==> src/rtl/dpa_pkg.sv <==
// dpa_pkg: shared types for the wide dual-path-adder sequencer.
//   DPA_N_DEFAULT : default width of the external N-bit adder
//   dpa_state_e   : sequencer FSM states
//   dpa_flags_t   : registered result status flags
package dpa_pkg;

    localparam int DPA_N_DEFAULT = 64;

    typedef enum logic [1:0] {
        IDLE = 2'd0,
        LO   = 2'd1,
        HI   = 2'd2,
        DONE = 2'd3
    } dpa_state_e;

    typedef struct packed {
        logic cout;
        logic negative;
        logic overflow;
        logic zero;
    } dpa_flags_t;

endpackage

==> src/rtl/dpa_wide_sequencer.sv <==
// dpa_wide_sequencer: runs a 2N-bit add/subtract through an external N-bit
// adder in two passes (low half, then high half, carry chained between them).
//
// state | meaning
// IDLE  | in_ready=1, waiting for a request; latch operands on accept
// LO    | adder fed low halves + c0; capture low sum and carry
// HI    | adder fed high halves + carry; capture high sum and flags
// DONE  | out_valid=1, result held until out_ready
//
// Ports:
//   clk, rst                  clock, synchronous active-high reset
//   in_valid/in_ready         request handshake
//   in_a, in_b                2N-bit operands
//   in_sub, in_cin, in_signed operation select, add carry-in, signed flags
//   add_a/add_b/add_cin       drive to external adder
//   add_signed_en             tied 0, adder used in raw sum mode
//   add_sum/add_cout          result from external adder
//   out_valid/out_ready       result handshake
//   out_sum                   2N-bit result
//   out_cout/out_negative/out_overflow/out_zero  status flags
module dpa_wide_sequencer
    import dpa_pkg::*;
#(
    parameter int N = DPA_N_DEFAULT
) (
    input  logic             clk,
    input  logic             rst,
    input  logic             in_valid,
    output logic             in_ready,
    input  logic [2*N-1:0]   in_a,
    input  logic [2*N-1:0]   in_b,
    input  logic             in_sub,
    input  logic             in_cin,
    input  logic             in_signed,
    output logic [N-1:0]     add_a,
    output logic [N-1:0]     add_b,
    output logic             add_cin,
    output logic             add_signed_en,
    input  logic [N-1:0]     add_sum,
    input  logic             add_cout,
    output logic             out_valid,
    input  logic             out_ready,
    output logic [2*N-1:0]   out_sum,
    output logic             out_cout,
    output logic             out_negative,
    output logic             out_overflow,
    output logic             out_zero
);

    dpa_state_e     state_q, state_d;
    logic [2*N-1:0] a_q;
    logic [2*N-1:0] b_q;        // already inverted for subtract
    logic           c0_q;
    logic           signed_q;
    logic           sub_q;
    logic           carry_q;
    logic [2*N-1:0] sum_q;
    dpa_flags_t     flags_q, flags_d;

    // Next-state logic
    always_comb begin
        state_d = state_q;
        case (state_q)
            IDLE:    if (in_valid) state_d = LO;
            LO:      state_d = HI;
            HI:      state_d = DONE;
            DONE:    if (out_ready) state_d = IDLE;
            default: state_d = IDLE;
        endcase
    end

    always_ff @(posedge clk) begin
        if (rst) state_q <= IDLE;
        else     state_q <= state_d;
    end

    // Adder drive: low halves only in LO; every other state presents the
    // latched high halves so the adder inputs stay quiet outside a pass.
    always_comb begin
        if (state_q == LO) begin
            add_a   = a_q[N-1:0];
            add_b   = b_q[N-1:0];
            add_cin = c0_q;
        end else begin
            add_a   = a_q[2*N-1:N];
            add_b   = b_q[2*N-1:N];
            add_cin = carry_q;
        end
    end

    assign add_signed_en = 1'b0;

    // Flags from the high pass; the low half of the sum is already registered.
    always_comb begin
        flags_d.cout     = add_cout;
        flags_d.negative = signed_q & add_sum[N-1];
        if (signed_q)
            flags_d.overflow = (a_q[2*N-1] == b_q[2*N-1]) && (add_sum[N-1] != a_q[2*N-1]);
        else if (sub_q)
            flags_d.overflow = ~add_cout;
        else
            flags_d.overflow = add_cout;
        flags_d.zero     = (add_sum == '0) && (sum_q[N-1:0] == '0);
    end

    always_ff @(posedge clk) begin
        if (rst) begin
            a_q      <= '0;
            b_q      <= '0;
            c0_q     <= 1'b0;
            signed_q <= 1'b0;
            sub_q    <= 1'b0;
            carry_q  <= 1'b0;
            sum_q    <= '0;
            flags_q  <= '0;
        end else begin
            case (state_q)
                IDLE: begin
                    if (in_valid) begin
                        a_q      <= in_a;
                        b_q      <= in_sub ? ~in_b : in_b;
                        c0_q     <= in_sub ? 1'b1 : in_cin;
                        signed_q <= in_signed;
                        sub_q    <= in_sub;
                    end
                end
                LO: begin
                    sum_q[N-1:0] <= add_sum;
                    carry_q      <= add_cout;
                end
                HI: begin
                    sum_q[2*N-1:N] <= add_sum;
                    flags_q        <= flags_d;
                end
                default: ;
            endcase
        end
    end

    assign in_ready     = (state_q == IDLE);
    assign out_valid    = (state_q == DONE);
    assign out_sum      = sum_q;
    assign out_cout     = flags_q.cout;
    assign out_negative = flags_q.negative;
    assign out_overflow = flags_q.overflow;
    assign out_zero     = flags_q.zero;

endmodule

==> config.mk <==
export PLATFORM = ihp-sg13g2
export DESIGN_NAME = dpa_wide_sequencer
export DESIGN_NICKNAME = d
export VERILOG_FILES = /design/src/rtl/dpa_pkg.sv /design/src/rtl/dpa_wide_sequencer.sv
export SDC_FILE = /design/constraint.sdc
export NUM_CORES = 1
export LEC_CHECK = 0
export ABC_AREA = 0
export BUFFER_PORTS_ARGS = -buffer_cell sg13g2_buf_2
export CAP_MARGIN = 5
export CORE_MARGIN = 20
export CORE_UTILIZATION = 58
export CTS_BUF_LIST = sg13g2_buf_2 sg13g2_buf_4 sg13g2_buf_8
export CTS_CLUSTER_SIZE = 8
export DETAILED_ROUTE_END_ITERATION = 16
export HOLD_SLACK_MARGIN = 0.12
export PLACE_DENSITY = 0.87
export SYNTH_ARGS = -nofsm -noshare
export SYNTH_HDL_FRONTEND = slang
export SYNTH_SLANG_ARGS = --single-unit
==> constraint.sdc <==
create_clock -name clk -period 1.7 [get_ports clk]
set_input_delay 0.17 -clock clk [delete_from_list [all_inputs] [get_ports clk]]
set_output_delay 0.17 -clock clk [all_outputs]
set_load 0.02 [all_outputs]
; ---- Word level (Yosys, flattened, before mapping)
; Cells that the tools add are included.
[totals]
input_bits = 328
out_inout_bits = 264
regBits = 394
[op_classes]
bitwise = 3
n_eq_ne = 7
n_mux = 10
reduce_logical = 7
[ops]
columns = op, count
row1 = 64-bit zero test, 2
row2 = 128-bit two-way mux, 1
row3 = 64-bit two-way mux, 2
row4 = 128-bit NOT, 1
row5 = 2-bit case mux with 4 select lines, 1
row6 = 2-bit equality test (second input constant), 2
row7 = 1-bit two-way mux, 4
row8 = 2-bit two-way mux, 2
row9 = 2-bit AND reduction, 2
row10 = 2-bit by 1-bit equality test with 1-bit output (second input constant), 1
row11 = 1-bit logical AND, 2
row12 = 2-bit zero test, 1
row13 = 2-bit by 1-bit inequality test with 1-bit output (second input constant), 1
row14 = 2-bit inequality test (second input constant), 1
row15 = 1-bit AND, 1
row16 = 1-bit equality test, 1
row17 = 1-bit inequality test, 1
row18 = 1-bit NOT, 1

; ---- Longest topological paths before layout
; Gate-level depths: netlist of run 1.
[depth]
ltp_word = 3
depth_mapped = 8
mapped_depth_nobuf = 5

; ---- Worst setup path before layout of run 1
; Ideal clock, no wire load.
[synth_timing]
path_kind = flip-flop to output port
startpoint = register state_q[1]
endpoint = output add_a[0]
n_path_buf = 4
path_stages_with_launch = 7
t_arrival_ns = 0.903
path_slack_ns = 0.627
cell_sequence = dfrbpq_1 -> buf_16 -> nand2b_1 -> buf_4 -> buf_4 -> buf_4 -> mux2_1
[synth_between]
elab_chain_len = 2
[synth_rtl]
columns = element, line_no
row1 = start: declaration, dpa_wide_sequencer.sv:50  ; dpa_state_e state_q, state_d;
row2 = start signal: assignment, dpa_wide_sequencer.sv:74  ; else state_q <= state_d;
row3 = 2-bit by 1-bit equality test with 1-bit output, dpa_wide_sequencer.sv:80  ; if (state_q == LO) begin
row4 = 64-bit two-way mux, dpa_wide_sequencer.sv:80
row5 = end: declaration, dpa_wide_sequencer.sv:35  ; output logic [N-1:0] add_a,
; Every way passes these cells.

; ---- Final worst setup path of run 1
[layout_timing]
startpoint = register state_q[1]
endpoint = output add_b[0]
[layout_between]
elab_chain_len = 2
[layout_rtl]
columns = element, line_no
row1 = 2-bit by 1-bit equality test with 1-bit output, dpa_wide_sequencer.sv:80
row2 = 64-bit two-way mux, dpa_wide_sequencer.sv:80
row3 = end: declaration, dpa_wide_sequencer.sv:36  ; output logic [N-1:0] add_b,
; Every way passes these cells.

==> results of run 1 <==
[state kept, by name, indices dropped and copies added (netlist names)]
name          cells
out_cout          1
c0_q              1
signed_q          1
state_q           2
out_zero          1
a_q             128
sub_q             1
out_sum         128
carry_q           1
out_overflow      1
out_negative      1
b_q             128
[power groups by stage]
stage	Sequential (uW)	Combinational (uW)	Clock [uW]
floorplan	13800	2250	0
global placement	13800	3200	0
detailed placement	13800	3290	0
CTS	13700	3740	5180
global route	13700	4220	5620
finish	13700	3990	5360
[area by class of cell]
type	count	area, sq um	share of cell area
Sequential cell	394	19300	0.368
Multi-Input combinational cell	1496	16200	0.309
Timing Repair Buffer	1172	12600	0.239
Tie cell	395	2870	0.0546
Clock buffer	65	1530	0.0292
Clock inverter	1	18.1	0.000345
Inverter	2	10.9	0.000207
[Yosys cell counts, types with 2 or more instances]
library cell / count / area share
nand2_1: 396 / 0.075
dfrbpq_1: 394 / 0.50
nor2_1: 170 / 0.032
a21oi_1: 142 / 0.034
nand2_2: 130 / 0.037
mux2_1: 128 / 0.061
xor2_1: 128 / 0.049
a21oi_2: 120 / 0.046
nor2_2: 92 / 0.026
nor3_2: 81 / 0.035
nor3_1: 52 / 0.012
buf_1: 45 / 0.0085
buf_2: 42 / 0.010
buf_4: 40 / 0.015
nor4_1: 25 / 0.0071
buf_16: 24 / 0.028
buf_8: 15 / 0.0092
nand4_1: 7 / 0.0020
nor4_2: 7 / 0.0040
o21ai_1: 4 / 0.00095
and2_1: 2 / 0.00047
inv_1: 2 / 0.00028
nand2b_1: 2 / 0.00047
nand3_1: 2 / 0.00047
nand3b_1: 2 / 0.00066
[worst min path at each step]
stage	start	endpoint	cells past startpoint
after CTS	in_b[105]	b_q[105]$_SDFFE_PP0P_	4
after global placement	a_q[100]$_SDFFE_PP0P_	a_q[100]$_SDFFE_PP0P_	2
after global routing	in_b[105]	b_q[105]$_SDFFE_PP0P_	4
after detailed placement	out_sum[68]$_SDFFE_PP0P_	out_sum[68]$_SDFFE_PP0P_	2
after floorplan	in_a[100]	a_q[100]$_SDFFE_PP0P_	2
final	in_b[120]	b_q[120]$_SDFFE_PP0P_	4
[layer usage]
metal	share of wire	up-vias	track usage
Metal1	-	9619	-
Metal2	0.50	10300	0.448
Metal3	0.38	1567	0.233
Metal4	0.12	50	0.0341
Metal5	0.0073	-	0.00313
[worst reg2reg max path: cells and delay by family, from the launching register on]
kind / cells / stage delay [ns]
AOI/OAI and AO/OA: 1 / 0.09
DFF: 1 / 0.24
buffers and inverters: 4 / 0.67
and+or+nand+nor: 3 / 0.40
[cells by family (layout without fill, tap and decap cells)]
logic type,Yosys count,count (layout),share of synthesized area
buffers and inverters,168,1240,0.0716
AOI/OAI and AO/OA,267,267,0.0804
and+or+nand+nor,972,972,0.234
muxes,128,128,0.0607
DFF,394,394,0.504
other,2,395,0.000379
xor gates and xnor gates,129,129,0.0489
[what timing repair did]
action                                 in CTS  in global routing
gates resized for setup                     2                  9
endpoints found under the hold margin     365                  1
setup endpoints to repair                   4                 73
hold buffers                              300                  1
[stage by stage]
stage	cells	setup TNS, ns	total power, uW	cell area, sq um
4_1_cts	3524	0	22600	52500
3_3_place_gp	3155	0	17000	46000
2_1_floorplan	2453	0	16000	41100
6_report	3525	0	23100	52500
5_1_grt	3525	-0.00351	23600	52500
3_5_place_dp	3158	0	17100	46000
==> impl_summary.log, run 1 <==
INFO  metric worst-r2r-cell-count = 8
INFO  metric antenna_found_initial = 0
INFO  metric power.internal = 18,000 uW
INFO  metric synthesized_area = 38,300 sq um
INFO  metric netlist_instances = 2,060
INFO  metric fp-row-count = 67
INFO  metric post-route-period-util = 0.946
INFO  metric syn_area_per_cell = 18.6 sq um
INFO  metric critPathArrivalTime = 1.44 ns
INFO  metric min_period = 1.61 ns
INFO  metric yosys_warnings = 1
INFO  metric ys_types = 33
INFO  metric cts.sinks = 394
INFO  metric floorplan.core_area = 64,900 sq um
INFO  metric numPortBuffers = 590
INFO  metric path_class_of_the_lowest_slack_min_delay_path = in2reg
INFO  metric cp_data_required_time = 1.53 ns
INFO  metric pwr-share-comb = 0.173
INFO  metric wl_metal4 = 14,100 um
INFO  metric critical-path-top-delay-family = buffers and inverters
INFO  metric rsz0062_at_grt = yes
INFO  metric report.final.setup_viol = 0
INFO  metric endpoint_kind = output port
INFO  metric final_critical_path_setup_slack = 0.0914 ns
INFO  metric power.density = 439 nW/um^2
INFO  metric ys_ff_latch = 394
INFO  metric syn2layout_area_growth = 37.2%
INFO  metric critPathBufInv = 4
INFO  metric max_slew_margin = 0.853
INFO  metric ant_nets = 0
INFO  metric finalHoldWorstSlack = 0.146 ns
INFO  metric path_clk_slew = 0.03 ns
INFO  metric htreeDepth = 3
INFO  metric drive_above_1_share = 0.323
INFO  metric timing.critical_path.fanout_max = 8
INFO  metric gp_congestion = 0.627
INFO  metric cts_buffer_depth = 3
INFO  metric r2r-start = state_q[0]$_SDFFE_PP0P_
INFO  metric nets = 3,848
INFO  metric grt_start_max_net_pins = 9
INFO  metric start_util = 0.590
INFO  metric routed_wire_length = 121,000 um
INFO  metric critical_path.startpoint_type = register
INFO  metric first_iter_violations = 2,142
INFO  metric worst-slew-pin-transition = 0.368 ns
INFO  metric tap-cell-count = 0
INFO  metric final_hold_viol_count = 0
INFO  metric global_route_wire_length_before_repair = 174,000 um
INFO  metric synth_seq_area_share = 0.504
INFO  metric wl_per_cell = 34.3 um
INFO  metric cp-endpoint = add_b[0]
INFO  metric detailed_place_hpwl = 78,300 um
INFO  metric status = finished clean
INFO  metric dieHeight = 297 um
INFO  metric cts_post_setup_buffers_inserted = 0
INFO  metric clock_tree.root_cell = buf_8
INFO  metric power.switching_fraction = 0.221
INFO  metric timing.final.max_slew_violations = 0
INFO  metric sequentialPowerShare = 0.595
INFO  metric timing.critical_path.slowest_cell_delay = 0.23 ns
INFO  metric cp.depth = 6
INFO  metric mostFrequentLayoutCell = buf_2
INFO  metric rrSetupSlack = 0.17 ns
INFO  metric overflow = 0
INFO  metric antenna_cells_inserted = 0
INFO  metric timing.setup.critical_path_class = reg2out
INFO  metric route.metal3.wl = 45,800 um
INFO  metric drv_fanout = 0
INFO  metric ir_drop = 14,200 uV
INFO  metric power.leakage = 1.27 uW
INFO  metric drt-pass1-iter-count = 5
INFO  metric route.vias.total = 21.5k
INFO  metric final_cell_mix = 624 x buf_2, 396 x nand2_1, 394 x tiehi, 393 x dfrbpq_1, 301 x dlygate4sd3_1
INFO  metric route.detailed.drc = 0
INFO  metric path_cells = nand2b_1 > buf_8 > buf_4 > buf_1 > mux2_1 > buf_2
INFO  metric grt_usage = 0.173
INFO  metric critical-path-slowest-cell = dfrbpq_2
INFO  metric fillerInstances = 2,142
INFO  metric finish.utilization = 0.809
INFO  metric regToRegEndpoint = a_q[61]$_SDFFE_PP0P_
INFO  metric postSynth.topFlopCell = dfrbpq_1
INFO  metric clockPowerShare = 0.233
INFO  metric worst_clock_skew = 0.0129 ns
INFO  metric drt-metal2-wl = 60,100 um
INFO  metric max_cap_viol_count = 0
INFO  metric max_clock_freq = 622 MHz
INFO  metric critical_path.startpoint = state_q[1]$_SDFFE_PP0P_
INFO  metric post-place-ws = 0.238 ns
INFO  metric per_cell_via_count_in_the_routed_design = 6.10
INFO  metric cts-buffers-inserted = 59
INFO  metric die-width = 297 um
INFO  metric clock_latency = 0.32 ns
INFO  metric die_area = 88,100 sq um
INFO  metric tritoncts = built
INFO  metric grt_pass1_vias = 21.1k
INFO  metric design.portCount = 592
INFO  metric net-switching-power = 5090 uW
Power figures use the tool's default switching activity.
==> inputs of run 2 (changes only) <==
--- a/config.mk
+++ b/config.mk
@@ -6,15 +6,15 @@
 export NUM_CORES = 1
 export LEC_CHECK = 0
 export ABC_AREA = 0
-export BUFFER_PORTS_ARGS = -buffer_cell sg13g2_buf_2
 export CAP_MARGIN = 5
 export CORE_MARGIN = 20
 export CORE_UTILIZATION = 58
 export CTS_BUF_LIST = sg13g2_buf_2 sg13g2_buf_4 sg13g2_buf_8
 export CTS_CLUSTER_SIZE = 8
 export DETAILED_ROUTE_END_ITERATION = 16
+export DONT_BUFFER_PORTS = 1
 export HOLD_SLACK_MARGIN = 0.12
-export PLACE_DENSITY = 0.87
+export PLACE_DENSITY = 0.77
 export SYNTH_ARGS = -nofsm -noshare
 export SYNTH_HDL_FRONTEND = slang
 export SYNTH_SLANG_ARGS = --single-unit
==> run 2 against run 1 <==
Compared with the run above:
- sequential share of layout area grew 4.1 points
- utilization down 8.0 points
- fmax up 3.4%
- critical path depth fell by 1
- register-to-register slack got worse by 0.03 ns
- highest routed layer unchanged
- final area decreased by 9.9%
- combinational power decreased by 23%
- sequential power about the same
==> impl_summary.log, run 2 (synthesized netlist as in run 1, its figures left out) <==
INFO  metric status = finished clean
INFO  metric route.vias.total = 17.5k
INFO  metric route.detailed.drc = 0
INFO  metric cp_data_required_time = 1.53 ns
INFO  metric wl_per_cell = 33.9 um
INFO  metric htreeDepth = 3
INFO  metric fin_tns_setup = 0 ns
INFO  metric first_iter_violations = 1,425
INFO  metric design.portCount = 592
INFO  metric power.internal = 17,600 uW
INFO  metric dieHeight = 297 um
INFO  metric nets = 3,219
INFO  metric critical-path-top-delay-family = buffers and inverters
INFO  metric worst_clock_skew = 0.00765 ns
INFO  metric finish.utilization = 0.729
INFO  metric fp-row-count = 67
INFO  metric timing.final.max_slew_violations = 0
INFO  metric power.leakage = 1.48 uW
INFO  metric start_util = 0.590
INFO  metric floorplan.core_area = 64,900 sq um
INFO  metric syn2layout_area_growth = 23.5%
INFO  metric mostFrequentLayoutCell = nand2_1
INFO  metric multi_input_area = 16,200 sq um
INFO  metric report.final.setup_viol = 0
INFO  metric cts_buffer_depth = 3
INFO  metric finalHoldWorstSlack = 0.00110 ns
INFO  metric drt-pass1-iter-count = 5
INFO  metric ir_drop = 8880 uV
INFO  metric clock_latency = 0.31 ns
INFO  metric post-route-period-util = 0.915
INFO  metric drv_fanout = 0
INFO  metric overflow = 0
INFO  metric max_slew_margin = 0.820
INFO  metric max_clock_freq = 643 MHz
INFO  metric tap-cell-count = 0
INFO  metric path_cells = nand2b_2 > buf_8 > buf_8 > buf_1 > mux2_1
INFO  metric net-switching-power = 4480 uW
INFO  metric cts-buffers-inserted = 59
INFO  metric rsz0062_at_grt = no
INFO  metric tritoncts = built
INFO  metric per_cell_via_count_in_the_routed_design = 6.06
INFO  metric pwr-share-comb = 0.139
INFO  metric die_area = 88,100 sq um
INFO  metric final_hold_viol_count = 0
INFO  metric numPortBuffers = 0
INFO  metric drive_above_1_share = 0.185
INFO  metric sequentialPowerShare = 0.626
INFO  metric path_class_of_the_lowest_slack_min_delay_path = in2reg
INFO  metric max_cap_viol_count = 0
INFO  metric global_route_wire_length_before_repair = 142,000 um
INFO  metric critPathArrivalTime = 1.39 ns
INFO  metric min_period = 1.56 ns
INFO  metric cts.sinks = 394
INFO  metric totalPowerFinal = 22,100 uW
INFO  metric power.density = 467 nW/um^2
INFO  metric timing.setup.critical_path_class = reg2out
INFO  metric antenna_found_initial = 0
INFO  metric critPathBufInv = 3
INFO  metric routed_wire_length = 98,300 um
INFO  metric clockPowerShare = 0.235
INFO  metric endpoint_kind = output port
INFO  metric worst-slew-pin-transition = 0.452 ns
INFO  metric ant_nets = 0
INFO  metric path_clk_slew = 0.03 ns
INFO  metric fillerInstances = 2,599
INFO  metric area.sequential = 19,300 sq um
INFO  metric detailed_place_hpwl = 67,300 um
INFO  metric grt_start_max_net_pins = 346
INFO  metric clock_tree.root_cell = buf_8
INFO  metric antenna_cells_inserted = 0
INFO  metric critical_path.startpoint_type = register
INFO  metric cell_mode_on_critical_path = buf_8
INFO  metric die-width = 297 um
INFO  metric grt_usage = 0.141
INFO  metric gp_congestion = 0.625
INFO  metric critical-path-slowest-cell = mux2_1
INFO  metric timing.critical_path.slowest_cell_delay = 0.30 ns
INFO  metric grt_pass1_vias = 17.5k
INFO  metric final_cell_mix = 396 x nand2_1, 394 x tiehi, 392 x dfrbpq_1, 354 x dlygate4sd3_1, 170 x nor2_1
INFO  metric power.switching_fraction = 0.203
INFO  metric timing.critical_path.fanout_max = 8
[run 2: final timing paths]
kind              cells after the start  slack (ns)               startpoint                  endpoint
setup / recovery                      5        0.14  state_q[1]$_SDFFE_PP0P_                 add_a[38]
hold / removal                        1       0.001                      rst  out_sum[90]$_SDFFE_PP0P_
setup reg to reg                      8        0.14  state_q[1]$_SDFFE_PP0P_  out_sum[11]$_SDFFE_PP0P_
hold reg to reg                       2        0.30     a_q[94]$_SDFFE_PP0P_      a_q[94]$_SDFFE_PP0P_
[run 2: routing by layer]
| layer | up-vias | wire length (um) | track usage |
|---|---|---|---|
| Metal5 | - | 240 | 0.000966 |
| Metal4 | 17 | 6980 | 0.0147 |
| Metal3 | 859 | 41100 | 0.207 |
| Metal2 | 8309 | 50000 | 0.358 |
| Metal1 | 8364 | - | - |
[run 2: area by class of cell]
type | instances | share of cell area
Tie cell | 395 | 0.0606
Timing Repair Buffer | 543 | 0.155
Inverter | 2 | 0.000230
Clock buffer | 65 | 0.0324
Multi-Input combinational cell | 1496 | 0.343
Sequential cell | 394 | 0.408
Clock inverter | 1 | 0.000384
[run 2: through the flow]
step	worst slack [ns]	cells	area, sq um
final	0.145	2896	47300
after global routing	0.0175	2896	47300
after CTS	0.0141	2885	47200
after detailed placement	0.294	2465	39900
after global placement	0.374	2464	39900
after floorplan	0.627	2453	41100
[run 2: power groups by stage]
stage                     clock (uW)  sequential [uW]  combinational, uW
after floorplan                    0            13800               2250
after global placement             0            13900               2270
after detailed placement           0            13900               2340
after CTS                       5190            13800               2980
after global routing            5510            13900               3350
final                           5190            13800               3080
[run 2: repair_timing]
| action | CTS | global route |
|---|---|---|
| hold endpoints to repair | 392 | 0 |
| gates resized for setup | 0 | 7 |
| setup buffers | 0 | 4 |
| endpoints found under the setup margin | 0 | 65 |
| hold buffers | 354 | 0 |
